===== src/rtl/wallace_csa_multiplier_pkg.sv =====
// Shared definitions for the iterative carry-save multiplier front end.
// Holds the FSM state type, the fold rate and the default row width that
// the downstream carry-lookahead stage also uses.
package wallace_pkg;

    typedef enum logic [1:0] {
        IDLE,
        COMPUTE,
        HOLD
    } state_t;

    localparam int unsigned PP_PER_CYCLE  = 4;
    localparam int unsigned WIDTH_DEFAULT = 32;
    localparam int unsigned ITERS         = WIDTH_DEFAULT / PP_PER_CYCLE;
    localparam int unsigned ROW_WIDTH     = 2 * WIDTH_DEFAULT;

    // Number of COMPUTE cycles needed for an operand width.
    function automatic int unsigned iters_for(input int unsigned w);
        return w / PP_PER_CYCLE;
    endfunction

endpackage


===== src/rtl/wallace_csa_multiplier_if.sv =====
// Operand/result handshake bundle for wallace_csa_multiplier.
//   in_valid/in_ready/a/b           : operand channel (master -> slave)
//   out_valid/out_ready/sum_row/carry_row : redundant result channel (slave -> master)
interface wallace_csa_multiplier_if #(
    parameter int unsigned WIDTH = 32
);
    logic                 in_valid;
    logic                 in_ready;
    logic [WIDTH-1:0]     a;
    logic [WIDTH-1:0]     b;
    logic                 out_valid;
    logic                 out_ready;
    logic [2*WIDTH-1:0]   sum_row;
    logic [2*WIDTH-1:0]   carry_row;

    modport master (
        output in_valid, a, b, out_ready,
        input  in_ready, out_valid, sum_row, carry_row
    );

    modport slave (
        input  in_valid, a, b, out_ready,
        output in_ready, out_valid, sum_row, carry_row
    );
endinterface


===== src/rtl/wallace_csa_multiplier_csa.sv =====
// csa_row: W-bit 3:2 compressor row.
//   x, y, z : input vectors
//   sum     : bitwise x^y^z
//   carry   : bitwise majority, shifted left by one; the bit leaving the row is dropped
module csa_row #(
    parameter int unsigned W = 64
) (
    input  logic [W-1:0] x,
    input  logic [W-1:0] y,
    input  logic [W-1:0] z,
    output logic [W-1:0] sum,
    output logic [W-1:0] carry
);
    logic [W-1:0] maj;

    assign sum   = x ^ y ^ z;
    assign maj   = (x & y) | (x & z) | (y & z);
    assign carry = {maj[W-2:0], 1'b0};
endmodule


===== src/rtl/wallace_csa_multiplier.sv =====
// wallace_csa_multiplier: iterative WIDTH x WIDTH unsigned multiplier front end.
// Folds four partial products per cycle into carry-save accumulators and
// presents the two redundant rows, whose modulo-2^(2*WIDTH) sum is a*b.
//   clk   : rising-edge clock
//   rst_n : synchronous active-low reset
//   bus   : slave side of wallace_csa_multiplier_if (operands in, rows out)
module wallace_csa_multiplier
    import wallace_pkg::*;
#(
    parameter int unsigned WIDTH = 32
) (
    input  logic                          clk,
    input  logic                          rst_n,
    wallace_csa_multiplier_if.slave       bus
);
    localparam int unsigned ROW    = 2 * WIDTH;
    localparam int unsigned NITERS = iters_for(WIDTH);
    localparam int unsigned KW     = (NITERS > 1) ? $clog2(NITERS) : 1;
    localparam int unsigned IDXW   = $clog2(WIDTH);

    state_t            state, state_nxt;
    logic [KW-1:0]     k;
    logic [WIDTH-1:0]  a_q, b_q;
    logic [ROW-1:0]    s_q, c_q;
    logic [ROW-1:0]    pp [PP_PER_CYCLE];
    logic [IDXW-1:0]   bit_idx;
    logic [ROW-1:0]    s1, c1, s2, c2, s3, c3, s_nxt, c_nxt;
    logic              accept, last;

    assign bus.in_ready  = (state == IDLE) && rst_n;
    assign bus.out_valid = (state == HOLD);
    assign bus.sum_row   = s_q;
    assign bus.carry_row = c_q;

    assign accept = bus.in_valid && bus.in_ready;
    assign last   = (k == KW'(NITERS - 1));

    always_comb begin
        state_nxt = state;
        case (state)
            IDLE:    if (accept) state_nxt = COMPUTE;
            COMPUTE: if (last) state_nxt = HOLD;
            HOLD:    if (bus.out_ready) state_nxt = IDLE;
            default: state_nxt = IDLE;
        endcase
    end

    // Partial products for bits 4k..4k+3 of the multiplier.
    always_comb begin
        bit_idx = '0;
        for (int unsigned j = 0; j < PP_PER_CYCLE; j++) begin
            bit_idx = IDXW'(PP_PER_CYCLE * 32'(k) + j);
            pp[j]   = b_q[bit_idx] ? (ROW'(a_q) << bit_idx) : '0;
        end
    end

    // 6 -> 4: {S, C, PP0} and {PP1, PP2, PP3}; 4 -> 3; 3 -> 2.
    csa_row #(.W(ROW)) u_l1a (.x(s_q), .y(c_q),   .z(pp[0]), .sum(s1),    .carry(c1));
    csa_row #(.W(ROW)) u_l1b (.x(pp[1]), .y(pp[2]), .z(pp[3]), .sum(s2),  .carry(c2));
    csa_row #(.W(ROW)) u_l2  (.x(s1),  .y(c1),    .z(s2),    .sum(s3),    .carry(c3));
    csa_row #(.W(ROW)) u_l3  (.x(s3),  .y(c3),    .z(c2),    .sum(s_nxt), .carry(c_nxt));

    always_ff @(posedge clk) begin
        if (!rst_n) begin
            state <= IDLE;
            k     <= '0;
            s_q   <= '0;
            c_q   <= '0;
            a_q   <= '0;
            b_q   <= '0;
        end else begin
            state <= state_nxt;
            case (state)
                IDLE: begin
                    if (accept) begin
                        a_q <= bus.a;
                        b_q <= bus.b;
                        s_q <= '0;
                        c_q <= '0;
                        k   <= '0;
                    end
                end
                COMPUTE: begin
                    s_q <= s_nxt;
                    c_q <= c_nxt;
                    k   <= last ? '0 : k + 1'b1;
                end
                default: ;
            endcase
        end
    end
endmodule


===== src/flat_wrapper.sv =====
// flat-port wrapper written by rule: the top's interface ports become plain ports
module wallace_csa_multiplier_flat import wallace_pkg::*;
#(
    parameter int unsigned WIDTH = 32
)
  (clk, rst_n, bus_in_valid, bus_a, bus_b, bus_out_ready, bus_in_ready, bus_out_valid, bus_sum_row, bus_carry_row);
  wallace_csa_multiplier_if #(.WIDTH(WIDTH)) bus_i ();
  input  logic clk;
  input  logic rst_n;
  input wire logic [$bits(bus_i.in_valid)-1:0] bus_in_valid;
  input wire logic [$bits(bus_i.a)-1:0] bus_a;
  input wire logic [$bits(bus_i.b)-1:0] bus_b;
  input wire logic [$bits(bus_i.out_ready)-1:0] bus_out_ready;
  output wire logic [$bits(bus_i.in_ready)-1:0] bus_in_ready;
  output wire logic [$bits(bus_i.out_valid)-1:0] bus_out_valid;
  output wire logic [$bits(bus_i.sum_row)-1:0] bus_sum_row;
  output wire logic [$bits(bus_i.carry_row)-1:0] bus_carry_row;
  assign bus_i.in_valid = bus_in_valid;
  assign bus_i.a = bus_a;
  assign bus_i.b = bus_b;
  assign bus_i.out_ready = bus_out_ready;
  assign bus_in_ready = bus_i.in_ready;
  assign bus_out_valid = bus_i.out_valid;
  assign bus_sum_row = bus_i.sum_row;
  assign bus_carry_row = bus_i.carry_row;
  wallace_csa_multiplier #(.WIDTH(WIDTH)) u_core (.clk(clk), .rst_n(rst_n), .bus(bus_i));
endmodule

===== config.mk =====
export PLATFORM = asap7
export DESIGN_NAME = wallace_csa_multiplier_flat
export DESIGN_NICKNAME = d
export VERILOG_FILES = /design/src/rtl/wallace_csa_multiplier_pkg.sv /design/src/rtl/wallace_csa_multiplier_if.sv /design/src/rtl/wallace_csa_multiplier_csa.sv /design/src/rtl/wallace_csa_multiplier.sv /design/src/flat_wrapper.sv
export SDC_FILE = /design/constraint.sdc
export NUM_CORES = 1
export LEC_CHECK = 0
export BUFFER_PORTS_ARGS = -buffer_cell BUFx2_ASAP7_75t_R
export CORE_UTILIZATION = 65
export CORNER = WC
export CTS_CLUSTER_SIZE = 28
export DETAILED_ROUTE_END_ITERATION = 7
export HOLD_SLACK_MARGIN = 8.0
export PLACE_DENSITY = 0.95
export SLEW_MARGIN = 0
export SYNTH_ARGS = -nofsm -noshare
export SYNTH_HDL_FRONTEND = slang
export SYNTH_SLANG_ARGS = --single-unit

===== constraint.sdc =====
# times in ps, capacitances in fF
create_clock -name clk -period 1910 [get_ports clk]
set_input_delay 286.5 -clock clk [delete_from_list [all_inputs] [get_ports clk]]
set_output_delay 286.5 -clock clk [all_outputs]
set_load 5 [all_outputs]

==> results.toml, run 1 <==
[status]
status = "finished clean"

[sta]
worst_slew_pin_slew_ps = 285.2
tns_ps = 0
slew-limit-headroom = 0.1086
setup_viol = 0
hold_viol_final = 0
worst_slack_ps = 759.0
finalMaxSlewViolations = 0
period_share = 0.6026
clock_skew_ps = 9.691
timing.fmax_ghz = 0.8688
rsz0062_at_grt = "no"
min_period_ps = 1151

[worst_setup_path]
arrival_ps = 1277
r2r-start = "u_core.k[1]"
worstSetupEndpointType = "register"
critPathKind = "reg2reg"
worst_setup_path_start_kind = "register"
critPathMaxStageDelay_ps = 184
critPathMaxFanout = 42
crit_path_top_delay_cell = "DFFHQNx3"
path_cells = "INVx1 -> OA211x2 -> OR3x1 -> OA21x2 -> NAND2x1 -> FAx1 -> INVx1 -> FAx1 -> XOR2x2 -> XNOR2x2 -> AO32x1 -> AND2x2"
reg2reg_depth = 12
crit_required_ps = 2036
reg2reg_slack_ps = 759
worstReg2RegEnd = "u_core.bus.sum_row[27]"

[floorplan]
die_area_um2 = 448.8
initial_core_util = 0.6623
die_x_um = 21.19
core-area_um2 = 361.3
dieHeight_um = 21.19
ios = 198
row_count = 70

[final_layout]
fin_cells = 2239
fin_nets = 2322
antenna_cells = 0
area_delta_synth_final_pct = 6.069
drive_gt1_frac = 0.4111
fin_util = 0.7025

[placed_design]
dp_slack_ps = 798.6
dpl.cell_count = 2207
place.gp.congestion = 0.6144
place_hpwl_mm = 4.225
numPortBuffers = 194

[yosys]
ys_types = 37
seq_area_frac_synth = 0.2364
syn-cell-area_um2 = 239.3
synth_warnings = 1
synthCells = 2005
synth.avg_cell_area_um2 = 0.1193
synth_seq_cells = 194

[power_and_ir_drop]
p_leak_nw = 3767
vdd.ir_drop.worst_v = 0.0005740
power_density_nw_per_um2 = 1090

[clock_network]
cts_buffer_depth = 2
cts_tree = "built"
cts_hold_buf = 0
ctsRootBufferMaster = "BUFx4"
postCtsSetupBuffers = 0
worstSkewPairLatency_ps = 135
htree_levels = 4
numCtsBuffers = 17
clk_pin_slew_ps = 30
clkSinkCount = 194
cts_resized = 0

[min_path]
hold_depth = 2
holdPathEnd = "u_core.bus.sum_row[2]"
worstHoldStart = "u_core.bus.sum_row[2]"
hold_path_class = "reg2reg"

[global_route]
overflow = 0
grt_pass1_wl_mm = 8.735
grt_max_degree = 106
track_usage = 0.1506
grt_pass1_vias = 16750

[drt]
drc_errors = 0
via_per_inst = 7.948
vias = 17800
ant_nets = 0
drt_first_iter_violations = 602
dr.pass1.iters = 4
finalWirelength_mm = 5.595
wl_per_cell_um = 2.499

[job]
drv_cap = 0
==> flip-flops by register name (all words and copies together), names as in the netlist <==
signal and cells:
u_core.state 2, u_core.b_q 32, u_core.a_q 32, u_core.k 3, u_core.bus.carry_row 61, u_core.bus.sum_row 64
==> kinds of logic after synthesis <==
kind of cell | Yosys count | share of synthesized area
AND/OR/NAND/NOR | 556 | 0.2054
buffers and inverters | 504 | 0.1135
AO/OA/AOI/OAI | 376 | 0.1702
adder cells (fa/ha/maj) | 230 | 0.1773
flip-flops | 194 | 0.2364
XOR/XNOR | 144 | 0.09701
other | 1 | 0.0001828
==> worst max-delay path, delay by kind of cell, from the launching register on <==
family,cells,cell delay [ps]
xor gates and xnor gates,2,125
and+or+nand+nor,3,188
buffers and inverters,2,156
adders and majority gates,2,197
DFF,1,184
AOI/OAI and AO/OA,3,271
==> power by group <==
part           leakage [nW]  switching (mW)  internal, mW  total, mW
sequential              506         0.00427         0.101      0.106
combinational          3140          0.0468        0.0369     0.0869
clock                   120          0.0380        0.0458     0.0839
total                  3770          0.0891         0.184      0.277
==> worst max-delay path by stage <==
stage,startpoint,to,slack [ps],depth (start not counted)
final,u_core.k[1],u_core.bus.sum_row[27],759,12
after CTS,u_core.k[1],u_core.bus.sum_row[27],775,12
after global routing,u_core.k[1],u_core.bus.sum_row[27],716,12
after global placement,u_core.k[1],u_core.bus.sum_row[22],835,12
after floorplan,u_core.k[1],u_core.bus.sum_row[27],1041,16
after detailed placement,u_core.k[1],u_core.bus.sum_row[30],799,12
==> synth_stat cells (all sizes together) <==
master | n | area [um^2]
AO211 | 4 | 0.9331
OR4 | 1 | 0.1021
INV | 359 | 15.70
AO22 | 5 | 0.6561
OA22 | 1 | 0.1458
BUF | 145 | 11.46
OA211 | 41 | 4.782
NAND3 | 2 | 0.3208
AND5 | 1 | 0.1166
FA | 168 | 34.29
XOR2 | 34 | 5.453
NOR2 | 23 | 2.012
AND2 | 267 | 23.36
NAND2 | 125 | 10.94
NOR3 | 3 | 0.4811
AOI21 | 5 | 0.5832
OA21 | 79 | 8.063
AND3 | 87 | 7.611
AO21 | 110 | 9.637
MAJ | 62 | 8.136
OA31 | 2 | 0.4374
OAI22 | 13 | 1.895
DFFHQN | 194 | 56.57
OR2 | 26 | 2.274
AOI211 | 1 | 0.1750
TIELO | 1 | 0.04374
AND4 | 6 | 0.6124
OR3 | 15 | 1.312
AO32 | 113 | 13.18
XNOR2 | 110 | 17.76
OAI21 | 2 | 0.2333
==> metal layers <==
metal,vias to the layer above,global-route usage,wire (um)
M7,-,0.001246,11
M4,254,0.04776,863
M3,1853,0.3182,2883
M6,4,0.0008319,5
M5,10,0.04444,213
M1,6187,-,-
M2,9488,0.3207,1617
==> layout by cell type, fill, tap and decap left out, drive strengths merged, types with 62 or more instances in the layout <==
master and instances:
MAJ 62, FA 168, BUF 229, XNOR2 110, DFFHQN 194, AO21 110, AND2 267, INV 364
OA21 79, AO32 113, AND3 87, NAND2 125
==> through the flow <==
step | power, mW | cell area [um^2] | hold slack [ps]
finish | 0.2766 | 253.8 | 113.5
detailed placement | 0.1947 | 247.3 | 111.8
global route | 0.2822 | 253.8 | 116.4
global placement | 0.1931 | 247.3 | 108.2
CTS | 0.2752 | 253.8 | 112.1
floorplan | 0.1857 | 239.4 | 109.7
==> cell type report <==
type                            instances  area [um^2]
Sequential cell                       194        56.69
Inverter                              359        15.75
Timing Repair Buffer                  205        15.12
Clock inverter                          8        1.473
Clock buffer                           24        5.045
Multi-Input combinational cell       1306        155.5
Tie cell                                3       0.1312
Fill cell                            1559        107.5
Tap cell                              140        4.082
Note: power is estimated with default switching activity, not from simulation.
==> inputs of run 2 (changes only) <==
--- a/config.mk
+++ b/config.mk
@@ -6,12 +6,12 @@
 export NUM_CORES = 1
 export LEC_CHECK = 0
 export BUFFER_PORTS_ARGS = -buffer_cell BUFx2_ASAP7_75t_R
-export CORE_UTILIZATION = 65
+export CORE_UTILIZATION = 55
 export CORNER = WC
 export CTS_CLUSTER_SIZE = 28
 export DETAILED_ROUTE_END_ITERATION = 7
 export HOLD_SLACK_MARGIN = 8.0
-export PLACE_DENSITY = 0.95
+export PLACE_DENSITY = 0.87
 export SLEW_MARGIN = 0
 export SYNTH_ARGS = -nofsm -noshare
 export SYNTH_HDL_FRONTEND = slang
==> constraint.sdc (replaced) <==
# times in ps, capacitances in fF
create_clock -name clk -period 950 [get_ports clk]
set_input_delay 142.5 -clock clk [delete_from_list [all_inputs] [get_ports clk]]
set_output_delay 142.5 -clock clk [all_outputs]
set_load 5 [all_outputs]
==> results.toml, run 2 (same netlist as run 1, synthesis figures left out) <==
[clock_network]
cts_tree = "built"
clkSinkCount = 194
clk_pin_slew_ps = 30
cts_hold_buf = 0
numCtsBuffers = 17
worstSkewPairLatency_ps = 142
cts_buffer_depth = 2
ctsRootBufferMaster = "BUFx4"
htree_levels = 4

[sta]
tns_ps = 0
period_share = 0.9814
setup_viol = 0
clock_skew_ps = 9.764
hold_slack_ps = 31.20
min_period_ps = 932.3
slew-limit-headroom = 0.1233
hold_viol_final = 0
finalMaxSlewViolations = 0
timing.fmax_ghz = 1.073
worst_slew_pin_slew_ps = 280.5
worst_slack_ps = 17.69

[final_layout]
area_delta_synth_final_pct = 7.130
largest_reg_flops = 64
final_cell_mix = "357 x INVx1, 267 x AND2x2, 206 x BUFx2, 190 x DFFHQNx1, 168 x FAx1"
fin_nets = 2342
antenna_cells = 0
drive_gt1_frac = 0.4167
final_common_cell = "INVx1"
final_area_um2 = 256.3

[worst_setup_path]
crit_required_ps = 1084
path_buf_inv = 2
critPathMaxFanout = 34
critPathMaxStageDelay_ps = 149
r2r-start = "u_core.k[0]"
arrival_ps = 1066
critPathTopFamily = "compound AO/OA/AOI/OAI gates"
critPathKind = "reg2reg"
worstReg2RegEnd = "u_core.bus.sum_row[36]"
worst_setup_path_start_kind = "register"
path_cells = "BUFx2 -> OA211x2 -> AO21x1 -> OR2x2 -> OA21x2 -> AND2x2 -> FAx1 -> FAx1 -> BUFx3 -> XNOR2x2 -> XNOR2x2 -> AO32x1 -> AND2x2"
crit_path_top_delay_cell = "DFFHQNx3"
reg2reg_depth = 13
worstSetupEndpointType = "register"
reg2reg_slack_ps = 18

[drt]
wl_m3_mm = 2.869
dr.pass1.iters = 5
drt_first_iter_violations = 524
wl_per_cell_um = 2.458
via_per_inst = 7.683
vias = 17450
drc_errors = 0
wl_m4_um = 812
finalWirelength_mm = 5.583
wl_m2_mm = 1.740
ant_nets = 0

[power_and_ir_drop]
p_sw_frac = 0.3392
p_int_mw = 0.3557
power_density_nw_per_um2 = 2122
p_seq_frac = 0.389
vdd.ir_drop.worst_v = 0.001072
netSwitchingPower_mw = 0.1846
p_clk_frac = 0.291
combPwrFrac = 0.320
p_leak_nw = 3806

[global_route]
overflow = 0
grt_pass1_vias = 16450
track_usage = 0.1298
grt_max_degree = 91
grt_pass1_wl_mm = 8.645

[floorplan]
dieHeight_um = 22.86
die_x_um = 22.86
die_area_um2 = 522.4
ios = 198
initial_core_util = 0.5609
core-area_um2 = 426.6
row_count = 76

[placed_design]
place.gp.congestion = 0.6185
numPortBuffers = 194
dp_slack_ps = 22.39
place_hpwl_mm = 4.405
dpl-instance-area_um2 = 249.2

[min_path]
worstHoldStart = "bus_b[28]"
hold_depth = 2
hold_path_class = "in2reg"
holdPathEnd = "u_core.b_q[28]"

[job]
drv_cap = 0

[status]
status = "finished clean"
==> run 2: cell count changes in the layout (fill, tap and decap cells not counted), sizes merged <==
cell / previous run / this run
BUF: 229 / 243
CKINVDC: 3 / 7
INV: 364 / 366
==> run 2: final cells by class <==
type                    instances  area (um^2)
clock buffers                  18        3.805
clock inverters                14        2.989
fillers                      2068        170.3
inverters                     359        15.75
multi-input cells            1306        155.5
flip-flops and latches        194        56.69
well taps                     152        4.432
tie cells                       3       0.1312
repair buffers                225        17.03
==> run 2: how the worst max path moves through the flow <==
stage | from | to | slack (ps) | depth (start not counted)
floorplan | u_core.k[1] | u_core.bus.sum_row[27] | 81 | 16
global placement | u_core.k[0] | u_core.bus.sum_row[33] | 46 | 14
detailed placement | u_core.k[0] | u_core.bus.sum_row[31] | 22 | 14
CTS | u_core.k[0] | u_core.bus.sum_row[31] | 16 | 14
global route | u_core.k[0] | u_core.bus.sum_row[36] | -3 | 13
finish | u_core.k[0] | u_core.bus.sum_row[36] | 18 | 13
==> run 2: metrics by stage <==
stage,std cells,util,power [mW]
3_3_place_gp,2235,0.5841,0.3873
2_1_floorplan,2007,-,0.3697
3_5_place_dp,2235,0.5841,0.3899
4_1_cts,2267,0.6001,0.5419
5_1_grt,2271,0.6009,0.5582
6_report,2271,0.6009,0.5440
==> run 2: power by group through the flow <==
| stage | Clock (mW) | Combinational [mW] | Sequential [mW] |
|---|---|---|---|
| after floorplan | 0 | 0.153 | 0.217 |
| after global placement | 0 | 0.169 | 0.218 |
| after detailed placement | 0 | 0.171 | 0.219 |
| after CTS | 0.159 | 0.172 | 0.212 |
| after global routing | 0.166 | 0.181 | 0.212 |
| final | 0.158 | 0.174 | 0.212 |
==> run 2: repair_timing <==
action / 4_1_cts / 5_1_grt
endpoints found under the setup margin: 0 / 12
hold endpoints to repair: 0 / 0
setup buffers: 0 / 4
resized for setup: 0 / 1
==> run 2: worst register-to-register path, stage delays in order, from the launching register on <==
cell,delay (ps)
DFFHQNx3,149
BUFx2,102
OA211x2,101
AO21x1,40
OR2x2,37
OA21x2,36
AND2x2,40
FAx1,98
FAx1,112
BUFx3,39
XNOR2x2,44
XNOR2x2,52
AO32x1,46
AND2x2,31
==> run 2: metal layers <==
| metal | part of all wire | track usage | vias up |
|---|---|---|---|
| M7 | 0 | 0 | - |
| M6 | 0.00036 | 0 | 0 |
| M5 | 0.028 | 0.03142 | 3 |
| M4 | 0.15 | 0.04617 | 178 |
| M3 | 0.51 | 0.2715 | 1608 |
| M2 | 0.31 | 0.2820 | 9429 |
| M1 | - | - | 6229 |
==> inputs of run 3 (changes only) <==
--- a/config.mk
+++ b/config.mk
@@ -12,6 +12,7 @@
 export DETAILED_ROUTE_END_ITERATION = 7
 export HOLD_SLACK_MARGIN = 8.0
 export PLACE_DENSITY = 0.87
+export SETUP_SLACK_MARGIN = 20.0
 export SLEW_MARGIN = 0
 export SYNTH_ARGS = -nofsm -noshare
 export SYNTH_HDL_FRONTEND = slang
==> results.toml, run 3 (same netlist as run 1, synthesis figures left out) <==
[sta]
min_period_ps = 915.5
hold_slack_ps = 31.57
period_share = 0.9637
timing.fmax_ghz = 1.092
rsz0062_at_grt = "no"
slew-limit-headroom = 0.1284
setup_viol = 0
worst_slew_pin_slew_ps = 278.9
clock_skew_ps = 9.357
worst_slack_ps = 34.49
hold_viol_final = 0
finalMaxSlewViolations = 0
tns_ps = 0

[worst_setup_path]
critPathKind = "reg2reg"
worstReg2RegEnd = "u_core.bus.sum_row[36]"
arrival_ps = 1050
worstSetupStartpoint = "u_core.k[1]"
reg2reg_slack_ps = 34
crit_required_ps = 1084
worstSetupEndpointType = "register"
r2r-start = "u_core.k[1]"
worst_setup_path_start_kind = "register"
reg2reg_depth = 14
endpoint = "u_core.bus.sum_row[36]"
critPathMaxFanout = 36

[floorplan]
core-area_um2 = 426.6
row_count = 76
ios = 198
initial_core_util = 0.5609
die_area_um2 = 522.4
dieHeight_um = 22.86
die_x_um = 22.86

[placed_design]
numPortBuffers = 194
dpl-instance-area_um2 = 249.2
dpl.cell_count = 2235
place_hpwl_mm = 4.405
dp_slack_ps = 22.39
place.gp.congestion = 0.6185

[final_layout]
seq_area_um2 = 56.69
antenna_cells = 0
drive_gt1_frac = 0.4199
nFillCells = 2059
fin_nets = 2352
multi_input_area_um2 = 155.5
fin_util = 0.6029
largest_reg_flops = 64
final_cell_mix = "356 x INVx1, 267 x AND2x2, 214 x BUFx2, 190 x DFFHQNx1, 168 x FAx1"
fin_cells = 2281
area_delta_synth_final_pct = 7.489
final_common_cell = "INVx1"
final_area_um2 = 257.2

[clock_network]
ctsRootBufferMaster = "BUFx4"
numCtsBuffers = 17
htree_levels = 4
cts_tree = "built"
clk_pin_slew_ps = 30
cts_buffer_depth = 2
worstSkewPairLatency_ps = 141
clkSinkCount = 194

[drt]
via_per_inst = 7.694
vias = 17550
drc_errors = 0
wl_m2_mm = 1.748
dr.pass1.iters = 5
wl_m3_mm = 2.870
ant_nets = 0
drt_first_iter_violations = 570
finalWirelength_mm = 5.597
wl_m4_um = 818
wl_per_cell_um = 2.454

[min_path]
hold_path_class = "in2reg"

[power_and_ir_drop]
vdd.ir_drop.worst_v = 0.001078
power_density_nw_per_um2 = 2120
total_power_mw = 0.5453
p_leak_nw = 3825

[job]
drv_cap = 0

[global_route]
grt_pass1_vias = 16460
overflow = 0
grt_max_degree = 91
grt_pass1_wl_mm = 8.650
track_usage = 0.1298

[status]
status = "finished clean"
## run 3: changes by cell type in the layout (fill, tap and decap cells not counted)
cell,before,now
INVx1,357,356
BUFx6f,4,6
BUFx2,206,214
BUFx3,11,12
INVx2,1,2
BUFx5,4,3
## run 3: layout make-up
| type | instances | area share |
|---|---|---|
| clock buffer | 18 | 0.01480 |
| clock inverter | 14 | 0.01162 |
| inverter | 359 | 0.06128 |
| multi-input combinational | 1306 | 0.6046 |
| sequential | 194 | 0.2204 |
| tap | 152 | 0.01723 |
| tie | 3 | 0.0005102 |
| timing repair buffer | 235 | 0.06950 |
## run 3: per-layer routing
layer  up-vias  share of wire  track usage
M1        6249              -            -
M2        9547           0.31       0.2823
M3        1575           0.51       0.2715
M4         178           0.15      0.04617
M5           0          0.028      0.03142
M6           0              0            0
M7           -              0            0
## run 3: what timing repair did
item                       in CTS  in global routing
pin swaps                       5                  7
resized for setup               1                  3
setup buffers                   1                 13
hold buffers                    0                  0
setup endpoints to repair       4                 17
## run 3: worst max-delay path, cell delays in order (launching register included)
cell	delay, ps
DFFHQNx3	141
BUFx5	81
AND2x2	48
AO21x1	40
OA22x2	47
INVx1	31
OA21x2	51
AND2x2	38
FAx1	96
FAx1	112
BUFx3	39
XNOR2x2	43
XNOR2x2	52
AO32x1	46
AND2x2	31
## run 3: worst min path at each step
stage | from | endpoint | slack (ps) | depth (start not counted)
2_1_floorplan | u_core.state[0] | u_core.state[1] | 110 | 2
3_3_place_gp | u_core.bus.sum_row[2] | u_core.bus.sum_row[2] | 110 | 2
3_5_place_dp | u_core.bus.sum_row[2] | u_core.bus.sum_row[2] | 112 | 2
4_1_cts | bus_b[31] | u_core.b_q[31] | 25 | 2
5_1_grt | bus_b[18] | u_core.b_q[18] | 17 | 2
6_report | bus_b[31] | u_core.b_q[31] | 32 | 2
## run 3: power breakdown
group          switching [mW]  leakage (nW)  internal, mW
clock                  0.0823           109        0.0759
combinational          0.0949          3210        0.0775
sequential            0.00782           506         0.203
